--- src/rtl/cic_pkg.sv ---
// Shared constants and helpers for the CIC decimator: accumulator sizing, shift clamp and
// signed saturation.
package cic_pkg;

  localparam int unsigned CIC_IN_WIDTH      = 18;
  localparam int unsigned CIC_STAGES        = 3;
  localparam int unsigned CIC_MAX_RATE_LOG2 = 8;

  // Bit growth of an N-stage CIC at rate R is N*log2(R), so this width never loses MSBs.
  function automatic int unsigned acc_width(input int unsigned in_w, input int unsigned stages,
                                            input int unsigned rate_log2);
    return in_w + stages * rate_log2;
  endfunction

  localparam int unsigned CIC_SHIFT_MAX =
      acc_width(CIC_IN_WIDTH, CIC_STAGES, CIC_MAX_RATE_LOG2) - CIC_IN_WIDTH;

  // Clip a signed value to the range of an n-bit two's-complement number.
  function automatic logic signed [63:0] sat_signed(input logic signed [63:0] x,
                                                    input int unsigned n);
    logic signed [63:0] hi;
    logic signed [63:0] lo;
    hi = (64'sd1 <<< (n - 1)) - 64'sd1;
    lo = -(64'sd1 <<< (n - 1));
    if (x > hi) return hi;
    if (x < lo) return lo;
    return x;
  endfunction

endpackage

--- src/rtl/cic_comb_stage.sv ---
// One CIC comb stage: first difference with differential delay of one decimated sample.
module cic_comb_stage #(
  parameter int unsigned WIDTH = 42
) (
  input  logic             clk,
  input  logic             reset,
  input  logic             en,
  input  logic [WIDTH-1:0] din,
  output logic [WIDTH-1:0] dout
);

  logic [WIDTH-1:0] delay_q;

  always_ff @(posedge clk or posedge reset) begin
    if (reset) begin
      delay_q <= '0;
    end else if (en) begin
      delay_q <= din;
    end
  end

  assign dout = din - delay_q;

endmodule

--- src/rtl/cic_decimator.sv ---
// Three-stage CIC decimator with programmable rate, arithmetic scaling and 18-bit saturation.
// Define CIC_ROUND_EN to round half up before the shift instead of truncating.
module cic_decimator
  import cic_pkg::*;
#(
  parameter int unsigned IN_WIDTH      = CIC_IN_WIDTH,
  parameter int unsigned STAGES        = CIC_STAGES,
  parameter int unsigned MAX_RATE_LOG2 = CIC_MAX_RATE_LOG2,
  parameter int unsigned ACC_WIDTH     = acc_width(IN_WIDTH, STAGES, MAX_RATE_LOG2)
) (
  input  logic                     clk,
  input  logic                     reset,
  input  logic                     clkEn,
  input  logic [MAX_RATE_LOG2-1:0] decRate,
  input  logic [5:0]               shift,
  input  logic [IN_WIDTH-1:0]      in,
  output logic [IN_WIDTH-1:0]      out,
  output logic                     syncOut
);

  localparam int unsigned SHIFT_MAX = ACC_WIDTH - IN_WIDTH;

  logic [ACC_WIDTH-1:0]     integ_q [STAGES];
  logic [MAX_RATE_LOG2-1:0] cnt_q;
  logic                     pending_q;
  logic                     wrap;
  logic [ACC_WIDTH-1:0]     comb_out;
  logic [5:0]               sh;
  logic signed [ACC_WIDTH:0] pre;
  logic signed [ACC_WIDTH:0] shifted;
  logic signed [63:0]       sat;
  logic [IN_WIDTH-1:0]      out_q;
  logic                     sync_q;

  // Integrators wrap modulo 2^ACC_WIDTH; the combs cancel the wrap exactly.
  always_ff @(posedge clk or posedge reset) begin
    if (reset) begin
      for (int k = 0; k < STAGES; k++) integ_q[k] <= '0;
    end else if (clkEn) begin
      integ_q[0] <= integ_q[0] + ACC_WIDTH'(signed'(in));
      for (int k = 1; k < STAGES; k++) integ_q[k] <= integ_q[k] + integ_q[k-1];
    end
  end

  // >= rather than == so a lowered decRate wraps on the next sample instead of stranding.
  assign wrap = clkEn && (cnt_q >= decRate);

  always_ff @(posedge clk or posedge reset) begin
    if (reset) begin
      cnt_q     <= '0;
      pending_q <= 1'b0;
    end else begin
      pending_q <= wrap;
      if (clkEn) cnt_q <= wrap ? '0 : cnt_q + 1'b1;
    end
  end

  for (genvar g = 0; g < STAGES; g++) begin : g_comb
    logic [ACC_WIDTH-1:0] x;
    logic [ACC_WIDTH-1:0] y;
    if (g == 0) begin : g_first
      assign x = integ_q[STAGES-1];
    end else begin : g_next
      assign x = g_comb[g-1].y;
    end
    cic_comb_stage #(
      .WIDTH(ACC_WIDTH)
    ) u_comb (
      .clk  (clk),
      .reset(reset),
      .en   (pending_q),
      .din  (x),
      .dout (y)
    );
  end

  assign comb_out = g_comb[STAGES-1].y;

  always_comb begin
    sh  = (shift > 6'(SHIFT_MAX)) ? 6'(SHIFT_MAX) : shift;
    pre = (ACC_WIDTH + 1)'(signed'(comb_out));
`ifdef CIC_ROUND_EN
    if (sh != 6'd0) pre = pre + $signed((ACC_WIDTH + 1)'(1) << (sh - 6'd1));
`endif
    shifted = pre >>> sh;
    sat     = sat_signed(64'(shifted), IN_WIDTH);
  end

  always_ff @(posedge clk or posedge reset) begin
    if (reset) begin
      out_q  <= '0;
      sync_q <= 1'b0;
    end else begin
      sync_q <= pending_q;
      if (pending_q) out_q <= IN_WIDTH'(sat);
    end
  end

  assign out     = out_q;
  assign syncOut = sync_q;

endmodule

--- config.mk ---
export PLATFORM = asap7
export DESIGN_NAME = cic_decimator
export DESIGN_NICKNAME = d
export VERILOG_FILES = /design/src/rtl/cic_pkg.sv /design/src/rtl/cic_comb_stage.sv /design/src/rtl/cic_decimator.sv
export SDC_FILE = /design/constraint.sdc
export NUM_CORES = 1
export LEC_CHECK = 0
export BUFFER_PORTS_ARGS = -buffer_cell BUFx2_ASAP7_75t_R
export CAP_MARGIN = 5
export CELL_PAD_IN_SITES_DETAIL_PLACEMENT = 1
export CELL_PAD_IN_SITES_GLOBAL_PLACEMENT = 1
export CORE_ASPECT_RATIO = 1.4
export CORE_MARGIN = 1.5
export CORE_UTILIZATION = 50
export CORNER = BC
export DETAILED_ROUTE_END_ITERATION = 16
export PLACE_DENSITY = 0.79
export SLEW_MARGIN = 10
export SYNTH_ARGS = -nofsm -noshare
export SYNTH_HDL_FRONTEND = slang
export SYNTH_SLANG_ARGS = --single-unit
--- constraint.sdc ---
# times in ps, capacitances in fF
create_clock -name clk -period 1610 [get_ports clk]
set_input_delay 402.5 -clock clk [delete_from_list [all_inputs] [get_ports clk]]
set_output_delay 402.5 -clock clk [all_outputs]
set_load 0.5 [all_outputs]
==> impl_metrics.env, run 1 <==
export IMPL_run_status="completed"
export IMPL_hold_depth=1
export IMPL_finalWeightedCongestion=0.625
export IMPL_seq_area_um2=106
export IMPL_fillers=6574
export IMPL_yosys_area_top_type="DFFASRHQNx1_ASAP7_75t_R"
export IMPL_cts_htree_levels=1
export IMPL_core_um2=938
export IMPL_synth_distinct_cells=54
export IMPL_crit_fanout=3
export IMPL_yosysMostFrequentCell="AND2x2_ASAP7_75t_R"
export IMPL_synthesized_flop_and_latch_total=280
export IMPL_grt_pass1_vias=31100
export IMPL_wire_length_of_the_first_global_routing_pass_mm=15.2
export IMPL_cts_post_setup_buffers_inserted=0
export IMPL_register_to_register_setup_slack_ps=711
export IMPL_clk_root_buffer_cell="BUFx8_ASAP7_75t_R"
export IMPL_total_negative_slack_for_setup_checks_ps=0
export IMPL_post_cts_repair_resize_count=0
export IMPL_avgRoutedWirePerCell_um=2.28
export IMPL_die_h_um=39.4
export IMPL_initial_cell_density_of_the_core=0.504
export IMPL_grt_overflow_total=0
export IMPL_numClockSinks=280
export IMPL_max_slew_margin=0.113
export IMPL_clk_path_buf_depth=3
export IMPL_floorplan_rows=134
export IMPL_fp_dieArea_mm2=0.00114
export IMPL_setup_violations=0
export IMPL_floorplan_io_pins=54
export IMPL_yosys_warnings=1
export IMPL_nets=3872
export IMPL_hold_path_startpoint="out[12]"
export IMPL_cp_data_arrival_time_ps=1090
export IMPL_critical_path_n_buffers_inverters=2
export IMPL_worstRegToRegCells=29
export IMPL_hpwl_mm=7.62
export IMPL_worst_skew_pair_late_latency_ps=69
export IMPL_synth_top_flop_cell="DFFASRHQNx1_ASAP7_75t_R"
export IMPL_drt_first_pass_iters=4
export IMPL_worst_slew_pin_slew_ps=284
export IMPL_ys_seq_area_frac=0.225
export IMPL_tritoncts="built"
export IMPL_gr_usage_total=0.0980
export IMPL_multi_input_area_um2=341
export IMPL_antenna_diode_count=0
export IMPL_crit_path_end_kind="flop"
export IMPL_synthesis_area_per_instance_um2=0.129
export IMPL_fin_crit_sh=0.646
export IMPL_worst_path_dominant_cell_family="adder cells"
export IMPL_ys_async_sr_fraction=1.00
export IMPL_timing_critical_path_mode_cell="MAJx2_ASAP7_75t_R"
export IMPL_postCtsHoldBufs=0
export IMPL_totalWireLength_mm=9.50
export IMPL_num_vias=32700
export IMPL_drt_initial_drc_count=710
export IMPL_post_synth_top_area_fraction=0.225
export IMPL_vias_per_cell=7.84
export IMPL_worstHoldEndpoint="out[12]"
export IMPL_r2r_start="g_comb[0].x[0]"
export IMPL_crit_path_start_kind="input pin"
export IMPL_synth_top_cells_by_count="AND2x2_ASAP7_75t_R, XNOR2x2_ASAP7_75t_R, AO21x1_ASAP7_75t_R"
export IMPL_cp_data_required_time_ps=1661
export IMPL_detail_route_drc_violations=0
export IMPL_post_synthesis_instance_area_um2=473
export IMPL_post_route_cells_drive_above_1_share=0.429
export IMPL_timing_limited_maximum_frequency_ghz=0.962
export IMPL_finish_utilization=0.523
export IMPL_ranking_of_synthesized_cells_by_area="DFFASRHQNx1_ASAP7_75t_R, XNOR2x2_ASAP7_75t_R, AND2x2_ASAP7_75t_R"
export IMPL_crit_path_top_delay_cell="OR5x1_ASAP7_75t_R"
export IMPL_clock_skew_final_ps=8.22
export IMPL_grt_start_max_net_pins=117
export IMPL_layout_area_overhead_vs_synth_pct=3.85
export IMPL_hold_path_class="flop to flop"
export IMPL_synth_cells=3672
export IMPL_numCtsBuffers=17
export IMPL_timing_rr_end="out[2]"
export IMPL_timing_critical_path_slowest_cell_delay_ps=32
export IMPL_path_clk_slew_ps=13
export IMPL_period_minus_slack_ps=1039
export IMPL_slew_viol_final=0
export IMPL_grt_setup_unrepaired="false"
export IMPL_critPathKind="input pin to flop"
export IMPL_finalHoldViolCount=0
export IMPL_antenna_left=0
export IMPL_io_buffers=53
export IMPL_die_width_um=29.0
export IMPL_drv_cap=0
## cells in the final DEF, fill, tap and decap left out, types with 70 or more instances in the layout
master / netlist / routed
AO21x1_ASAP7_75t_R: 296 / 296
OA21x2_ASAP7_75t_R: 225 / 225
XOR2x2_ASAP7_75t_R: 122 / 122
NAND2x1_ASAP7_75t_R: 270 / 270
TIEHIx1_ASAP7_75t_R: 1 / 280
OR2x2_ASAP7_75t_R: 137 / 137
AND3x1_ASAP7_75t_R: 141 / 141
OA211x2_ASAP7_75t_R: 99 / 99
AND2x2_ASAP7_75t_R: 358 / 358
NOR2x1_ASAP7_75t_R: 105 / 105
INVx1_ASAP7_75t_R: 202 / 200
DFFASRHQNx1_ASAP7_75t_R: 280 / 280
MAJx2_ASAP7_75t_R: 175 / 175
OAI21x1_ASAP7_75t_R: 70 / 70
XNOR2x2_ASAP7_75t_R: 324 / 324
OR3x1_ASAP7_75t_R: 86 / 86
## per-layer routing
layer / global-route usage / wire length (um)
M7: 0 / 1
M3: 0.243 / 5580
M5: 0.0196 / 257
M2: 0.196 / 3320
M6: 0 / 0
M4: 0.00733 / 338
## cell families after synthesis
group                    count (synthesis)  share of synthesized area
AND/OR/NAND/NOR                       1296                      0.254
AO/OA/AOI/OAI                         1042                      0.262
XOR/XNOR                               451                      0.153
buffers and inverters                  416                     0.0532
flip-flops                             280                      0.225
adder cells (fa/ha/maj)                186                     0.0533
other                                    1                  0.0000926
## sequential cells by signal, summed over array words and instances (netlist names)
signal,flops
integ_q,84
cnt_q,8
pending_q,1
syncOut,1
g_comb.x,42
g_comb.u_comb.delay_q,126
out,18
## worst max-delay path by stage
stage | from | end | slack [ps] | cells after the start
2_1_floorplan | in[0] | integ_q[119] | 554 | 31
3_3_place_gp | in[0] | integ_q[119] | 511 | 32
3_5_place_dp | in[0] | integ_q[119] | 506 | 32
4_1_cts | in[0] | integ_q[119] | 576 | 32
5_1_grt | in[0] | integ_q[119] | 562 | 32
6_report | in[0] | integ_q[119] | 571 | 32
## through the flow
stage               instance area, um2  cells  hold slack, ps  setup slack [ps]
floorplan                          485   3951            37.3               554
global route                       491   4172            39.8               562
detailed placement                 484   4143            38.8               506
CTS                                491   4172            39.0               576
global placement                   484   4143            38.4               511
finish                             491   4172            38.5               571
## area by class of cell
class,count,share of cell area
clock inverter,7,0.00187
tap,336,0.0200
tie,280,0.0250
sequential,280,0.216
timing repair buffer,68,0.0110
clock buffer,22,0.0122
inverter,204,0.0184
multi-input combinational,2975,0.695
## worst register-to-register path, delay by kind of cell, from the launching register on
kind / cells / stage delay, ps
AOI/OAI and AO/OA: 14 / 422
and+or+nand+nor: 8 / 199
xor gates and xnor gates: 4 / 141
adders and majority gates: 3 / 65
DFF: 1 / 61
Power of run 1 is not shown: default switching activity piles up to over one toggle a cycle in this logic, so the estimate is an artifact.
==> run 2, diff against run 1 <==
--- a/config.mk
+++ b/config.mk
@@ -5,16 +5,17 @@
 export SDC_FILE = /design/constraint.sdc
 export NUM_CORES = 1
 export LEC_CHECK = 0
+export ABC_AREA = 1
 export BUFFER_PORTS_ARGS = -buffer_cell BUFx2_ASAP7_75t_R
 export CAP_MARGIN = 5
 export CELL_PAD_IN_SITES_DETAIL_PLACEMENT = 1
 export CELL_PAD_IN_SITES_GLOBAL_PLACEMENT = 1
 export CORE_ASPECT_RATIO = 1.4
 export CORE_MARGIN = 1.5
-export CORE_UTILIZATION = 50
+export CORE_UTILIZATION = 46
 export CORNER = BC
 export DETAILED_ROUTE_END_ITERATION = 16
-export PLACE_DENSITY = 0.79
+export PLACE_DENSITY = 0.78
 export SLEW_MARGIN = 10
 export SYNTH_ARGS = -nofsm -noshare
 export SYNTH_HDL_FRONTEND = slang
==> constraint.sdc (replaced) <==
# times in ps, capacitances in fF
create_clock -name clk -period 835 [get_ports clk]
set_input_delay 208.75 -clock clk [delete_from_list [all_inputs] [get_ports clk]]
set_output_delay 208.75 -clock clk [all_outputs]
set_load 0.5 [all_outputs]
==> run 2 against run 1 <==
  * Via count up 12%
  * Synthesized cell count up 26%
  * Die area up 20%
  * Critical endpoint is now out[12]
  * Hold slack better by 8.2 ps
  * Highest routed layer unchanged
==> impl_metrics.env, run 2 <==
export IMPL_core_mm2=0.00115
export IMPL_m2_usage=0.188
export IMPL_worst_skew_pair_late_latency_ps=74
export IMPL_timing_critical_path_from="g_comb[0].x[0]"
export IMPL_timing_rr_end="out[12]"
export IMPL_timing_limited_maximum_frequency_ghz=1.24
export IMPL_gr_usage_m4=0.00660
export IMPL_hold_path_startpoint="out[17]"
export IMPL_num_vias=36700
export IMPL_drv_cap=0
export IMPL_worst_slew_pin_slew_ps=237
export IMPL_tritoncts="built"
export IMPL_synthesis_area_per_instance_um2=0.115
export IMPL_drt_initial_drc_count=531
export IMPL_hpwl_mm=9.50
export IMPL_numCtsBuffers=18
export IMPL_nets=4869
export IMPL_worstRegToRegCells=38
export IMPL_synth_cells=4624
export IMPL_avgRoutedWirePerCell_um=2.13
export IMPL_floorplan_rows=148
export IMPL_finalHoldViolCount=0
export IMPL_initial_cell_density_of_the_core=0.464
export IMPL_globalRoute_busiestLayer="M3"
export IMPL_max_slew_margin=0.259
export IMPL_grtUsagem3=0.253
export IMPL_clock_skew_final_ps=11.0
export IMPL_antenna_diode_count=0
export IMPL_final_common_cell="NOR2x1_ASAP7_75t_R"
export IMPL_numClockSinks=280
export IMPL_yosys_warnings=1
export IMPL_grt_setup_unrepaired="false"
export IMPL_setup_worst_path_end="out[12]"
export IMPL_fp_dieArea_mm2=0.00137
export IMPL_antenna_left=0
export IMPL_crit_fanout=17
export IMPL_detail_route_drc_violations=0
export IMPL_hold_path_class="flop to flop"
export IMPL_crit_path_top_delay_cell="DFFASRHQNx1_ASAP7_75t_R"
export IMPL_run_status="completed"
export IMPL_total_negative_slack_for_setup_checks_ps=0
export IMPL_floorplan_io_pins=54
export IMPL_grt_pass1_vias=36700
export IMPL_die_width_um=31.7
export IMPL_register_to_register_setup_slack_ps=29
export IMPL_largest_reg_flops=126
export IMPL_yosysMostFrequentCell="NOR2x1_ASAP7_75t_R"
export IMPL_registers_top_by_ff_count="g_comb.u_comb.delay_q"
export IMPL_ranking_of_synthesized_cells_by_area="DFFASRHQNx1_ASAP7_75t_R, NOR2x1_ASAP7_75t_R, AOI21x1_ASAP7_75t_R"
export IMPL_finalWeightedCongestion=0.629
export IMPL_grt_start_max_net_pins=111
export IMPL_post_synth_top_area_fraction=0.200
export IMPL_synth_top_cells_by_count="NOR2x1_ASAP7_75t_R, INVx1_ASAP7_75t_R, AOI21x1_ASAP7_75t_R"
export IMPL_seq_area_um2=106
export IMPL_cp_data_required_time_ps=891
export IMPL_ys_async_sr_fraction=1.00
export IMPL_post_route_cells_drive_above_1_share=0.182
export IMPL_synthesized_flop_and_latch_total=280
export IMPL_die_h_um=43.2
export IMPL_timing_critical_path_slowest_cell_delay_ps=54
export IMPL_grt_overflow_total=0
export IMPL_io_buffers=53
export IMPL_totalWireLength_mm=11.1
export IMPL_r2r_start="g_comb[0].x[0]"
export IMPL_slew_viol_final=0
export IMPL_setup_violations=0
export IMPL_layout_area_overhead_vs_synth_pct=4.27
export IMPL_ys_seq_area_frac=0.200
export IMPL_clk_root_buffer_cell="BUFx8_ASAP7_75t_R"
export IMPL_post_synthesis_instance_area_um2=532
export IMPL_synth_distinct_cells=45
export IMPL_crit_path_end_kind="flop"
export IMPL_clk_path_buf_depth=3
export IMPL_multi_input_area_um2=384
export IMPL_fillers=8359
export IMPL_wire_length_of_the_first_global_routing_pass_mm=17.9
export IMPL_cp_data_arrival_time_ps=862
export IMPL_fin_crit_sh=0.966
export IMPL_timing_critical_path_mode_cell="OAI21x1_ASAP7_75t_R"
export IMPL_crit_path_start_kind="flop"
export IMPL_synth_top_flop_cell="DFFASRHQNx1_ASAP7_75t_R"
export IMPL_finish_utilization=0.484
export IMPL_vias_per_cell=7.05
export IMPL_path_clk_slew_ps=14
export IMPL_instances_no_fill=5206
export IMPL_critPathKind="flop to flop"
export IMPL_drt_first_pass_iters=4
export IMPL_dp_cells=5171
export IMPL_cts_htree_levels=1
export IMPL_layout_cells_most_common_list="NOR2x1_ASAP7_75t_R, INVx1_ASAP7_75t_R, AOI21x1_ASAP7_75t_R, AO21x1_ASAP7_75t_R, NAND2x1_ASAP7_75t_R"
export IMPL_period_minus_slack_ps=806
export IMPL_yosys_area_top_type="DFFASRHQNx1_ASAP7_75t_R"
export IMPL_gr_usage_total=0.0980
==> run 2: changes by cell type after synthesis, sizes merged, moves of 96 or more <==
cell   before  now
AND2      360  208
AO21      299  471
AOI21      68  481
INV       204  611
MAJ       175   25
NAND2     270  484
NOR2      105  754
OA21      225   69
OA211      99    3
OAI21      70  382
OR2       138   13
XNOR2     329  108
XOR2      122  225
==> run 2: layout make-up <==
| type | instances | area share |
|---|---|---|
| well taps | 371 | 0.0195 |
| inverters | 611 | 0.0493 |
| flip-flops and latches | 280 | 0.191 |
| repair buffers | 83 | 0.0123 |
| tie cells | 280 | 0.0221 |
| clock inverters | 9 | 0.00247 |
| clock buffers | 23 | 0.0110 |
| multi-input cells | 3549 | 0.692 |
==> run 2: logic make-up (layout without fill, tap and decap cells) <==
logic type | after synthesis | after routing | share of synthesized area
other cells | 1 | 280 | 0.0000822
simple gates | 1694 | 1694 | 0.307
buf+inv | 794 | 726 | 0.0790
compound gates | 1486 | 1486 | 0.303
flops | 280 | 280 | 0.200
fa+ha+maj | 36 | 36 | 0.0104
xor+xnor | 333 | 333 | 0.101
==> run 2: through the flow <==
stage,worst slack [ps],hold WS [ps],area [um2]
global route,1.45,48.9,555
global placement,39.7,46.3,547
floorplan,92.2,44.2,544
CTS,23.6,47.1,554
finish,28.8,46.8,555
detailed placement,30.9,46.7,547
==> run 2: timing repair <==
action	4_1_cts	5_1_grt
hold buffers	0	0
endpoints found under the setup margin	0	17
setup buffers	0	3
resized for setup	0	3
==> run 2: critical path, delay by kind of cell (launching register included) <==
family | cells | cell delay, ps
AOI/OAI and AO/OA | 14 | 243
xor gates and xnor gates | 2 | 62
adders and majority gates | 1 | 42
buffers and inverters | 5 | 94
DFF | 1 | 54
and+or+nand+nor | 16 | 269
==> run 2: worst min path at each step <==
stage	end	slack, ps	depth (start not counted)
2_1_floorplan	integ_q[89]	44	1
3_3_place_gp	integ_q[89]	46	1
3_5_place_dp	integ_q[89]	47	1
4_1_cts	integ_q[89]	47	1
5_1_grt	out[17]	49	2
6_report	out[17]	47	2
==> run 2: metal layers <==
| layer | part of all wire | vias to the layer above | wire length [um] |
|---|---|---|---|
| M5 | 0.021 | 2 | 232 |
| M1 | - | 15000 | - |
| M3 | 0.61 | 778 | 6740 |
| M4 | 0.031 | 118 | 341 |
| M7 | 0.00090 | - | 10 |
| M2 | 0.34 | 20700 | 3750 |
| M6 | 0 | 2 | 0 |
Power of run 2 is left out for the same reason.
==> run 3, diff against run 2 <==
--- a/config.mk
+++ b/config.mk
@@ -5,14 +5,13 @@
 export SDC_FILE = /design/constraint.sdc
 export NUM_CORES = 1
 export LEC_CHECK = 0
-export ABC_AREA = 1
+export ABC_AREA = 0
 export BUFFER_PORTS_ARGS = -buffer_cell BUFx2_ASAP7_75t_R
 export CAP_MARGIN = 5
 export CELL_PAD_IN_SITES_DETAIL_PLACEMENT = 1
 export CELL_PAD_IN_SITES_GLOBAL_PLACEMENT = 1
-export CORE_ASPECT_RATIO = 1.4
 export CORE_MARGIN = 1.5
-export CORE_UTILIZATION = 46
+export CORE_UTILIZATION = 47
 export CORNER = BC
 export DETAILED_ROUTE_END_ITERATION = 16
 export PLACE_DENSITY = 0.78
==> run 3 against run 2 <==
  * Final cell count decreased by 20%
  * Core utilization increased by 1.6 points
  * Sequential cell count is the same
==> impl_metrics.env, run 3 (synthesized netlist as in run 1, its figures left out) <==
export IMPL_timing_critical_path_slowest_cell_delay_ps=32
export IMPL_drt_initial_drc_count=697
export IMPL_critPathKind="input pin to flop"
export IMPL_timing_critical_path_from="in[0]"
export IMPL_floorplan_io_pins=54
export IMPL_die_h_um=34.7
export IMPL_totalWireLength_mm=9.40
export IMPL_vias_per_cell=7.90
export IMPL_registers_top_by_ff_count="g_comb.u_comb.delay_q"
export IMPL_fin_crit_sh=0.982
export IMPL_clk_path_buf_depth=3
export IMPL_layout_cells_most_common_list="AND2x2_ASAP7_75t_R, XNOR2x2_ASAP7_75t_R, AO21x1_ASAP7_75t_R, DFFASRHQNx1_ASAP7_75t_R, TIEHIx1_ASAP7_75t_R"
export IMPL_setup_violations=0
export IMPL_largest_reg_flops=126
export IMPL_layout_area_overhead_vs_synth_pct=4.77
export IMPL_crit_path_end_kind="flop"
export IMPL_r2r_start="g_comb[0].u_comb.delay_q[0]"
export IMPL_timing_critical_path_mode_cell="MAJx2_ASAP7_75t_R"
export IMPL_worstRegToRegCells=31
export IMPL_final_common_cell="AND2x2_ASAP7_75t_R"
export IMPL_io_buffers=53
export IMPL_antenna_diode_count=0
export IMPL_period_minus_slack_ps=820
export IMPL_hold_path_class="flop to flop"
export IMPL_run_status="completed"
export IMPL_m3_routed_length_mm=5.07
export IMPL_finalWeightedCongestion=0.557
export IMPL_path_clk_slew_ps=12
export IMPL_grt_overflow_total=0
export IMPL_gr_usage_total=0.0920
export IMPL_wire_length_of_the_first_global_routing_pass_mm=15.2
export IMPL_dpl_instance_area_um2=487
export IMPL_multi_input_area_um2=341
export IMPL_fp_dieArea_mm2=0.00120
export IMPL_finalHoldViolCount=0
export IMPL_floorplan_rows=116
export IMPL_worst_skew_pair_late_latency_ps=72
export IMPL_drt_first_pass_iters=4
export IMPL_avgRoutedWirePerCell_um=2.25
export IMPL_max_slew_margin=0.151
export IMPL_antenna_left=0
export IMPL_numClockSinks=280
export IMPL_hold_depth=1
export IMPL_detail_route_wirelength_m2_mm=3.84
export IMPL_grt_start_max_net_pins=85
export IMPL_detail_route_drc_violations=0
export IMPL_cts_htree_levels=1
export IMPL_die_width_um=34.7
export IMPL_num_vias=33000
export IMPL_crit_fanout=3
export IMPL_nets=3923
export IMPL_hold_path_startpoint="out[11]"
export IMPL_worst_slew_pin_slew_ps=272
export IMPL_numCtsBuffers=19
export IMPL_clk_root_buffer_cell="BUFx8_ASAP7_75t_R"
export IMPL_tritoncts="built"
export IMPL_cp_data_required_time_ps=888
export IMPL_core_um2=991
export IMPL_seq_area_um2=106
export IMPL_crit_path_top_delay_cell="OR5x1_ASAP7_75t_R"
export IMPL_drv_cap=0
export IMPL_cp_data_arrival_time_ps=873
export IMPL_crit_path_start_kind="input pin"
export IMPL_clock_skew_final_ps=9.47
export IMPL_post_route_cells_drive_above_1_share=0.438
export IMPL_initial_cell_density_of_the_core=0.477
export IMPL_fillers=6773
export IMPL_register_to_register_setup_slack_ps=20
export IMPL_hpwl_mm=7.45
export IMPL_final_design_area_excluding_fillers_um2=495
export IMPL_slew_viol_final=0
export IMPL_wl_m4_um=378
export IMPL_timing_limited_maximum_frequency_ghz=1.22
export IMPL_grt_pass1_vias=31100
run 3: cell count changes in the layout (fill, tap and decap cells not counted), sizes merged, moves of 214 or more:
cell | before | now
OAI21 | 382 | 70
AOI21 | 481 | 68
INV | 618 | 211
NOR2 | 754 | 105
NAND2 | 484 | 270
XNOR2 | 108 | 329
run 3: per-stage QoR:
step           utilization  hold WS (ps)  TNS [ps]  worst slack, ps  instances
3_5_place_dp         0.491          38.9      -184            -53.1       4140
6_report             0.500          38.6         0             15.2       4180
5_1_grt              0.500          40.5     -6.95            -1.23       4180
2_1_floorplan            -          37.3     -30.3            -20.4       3951
3_3_place_gp         0.491          38.5      -164            -50.9       4140
4_1_cts              0.499          39.1         0             1.96       4173
run 3: critical path: cells and delay by family:
family,cells,cell delay (ps)
adders and majority gates,16,339
and+or+nand+nor,6,139
xor gates and xnor gates,1,24
AOI/OAI and AO/OA,7,129
buffers and inverters,2,28
run 3: final timing paths:
path                                                     to
worst min register to register                      out[11]
max in group asynchronous                          cnt_q[2]
worst min-delay path                                out[11]
min in group asynchronous       g_comb[0].u_comb.delay_q[0]
worst max-delay path                           integ_q[119]
worst max register to register                       out[0]
run 3: repair_timing:
action                                  CTS  global route
gates resized for setup                   0             5
hold buffers                              0             0
setup buffers                             0             7
endpoints found under the setup margin    0            17
run 3: layout make-up:
class                      instances  share of cell area
sequential                       280               0.214
tie                              280              0.0247
clock buffer                      25              0.0136
tap                              291              0.0171
multi-input combinational       2975               0.690
inverter                         204              0.0182
timing repair buffer             117              0.0203
clock inverter                     8             0.00206
run 3: per-layer routing:
metal | up-vias | share of wire | track usage
M7 | - | 0 | 0
M6 | 0 | 0 | 0
M5 | 0 | 0.013 | 0.00922
M4 | 69 | 0.040 | 0.00844
M3 | 881 | 0.54 | 0.210
M2 | 19000 | 0.41 | 0.213
M1 | 13000 | - | -
Power of run 3 is left out for the same reason.
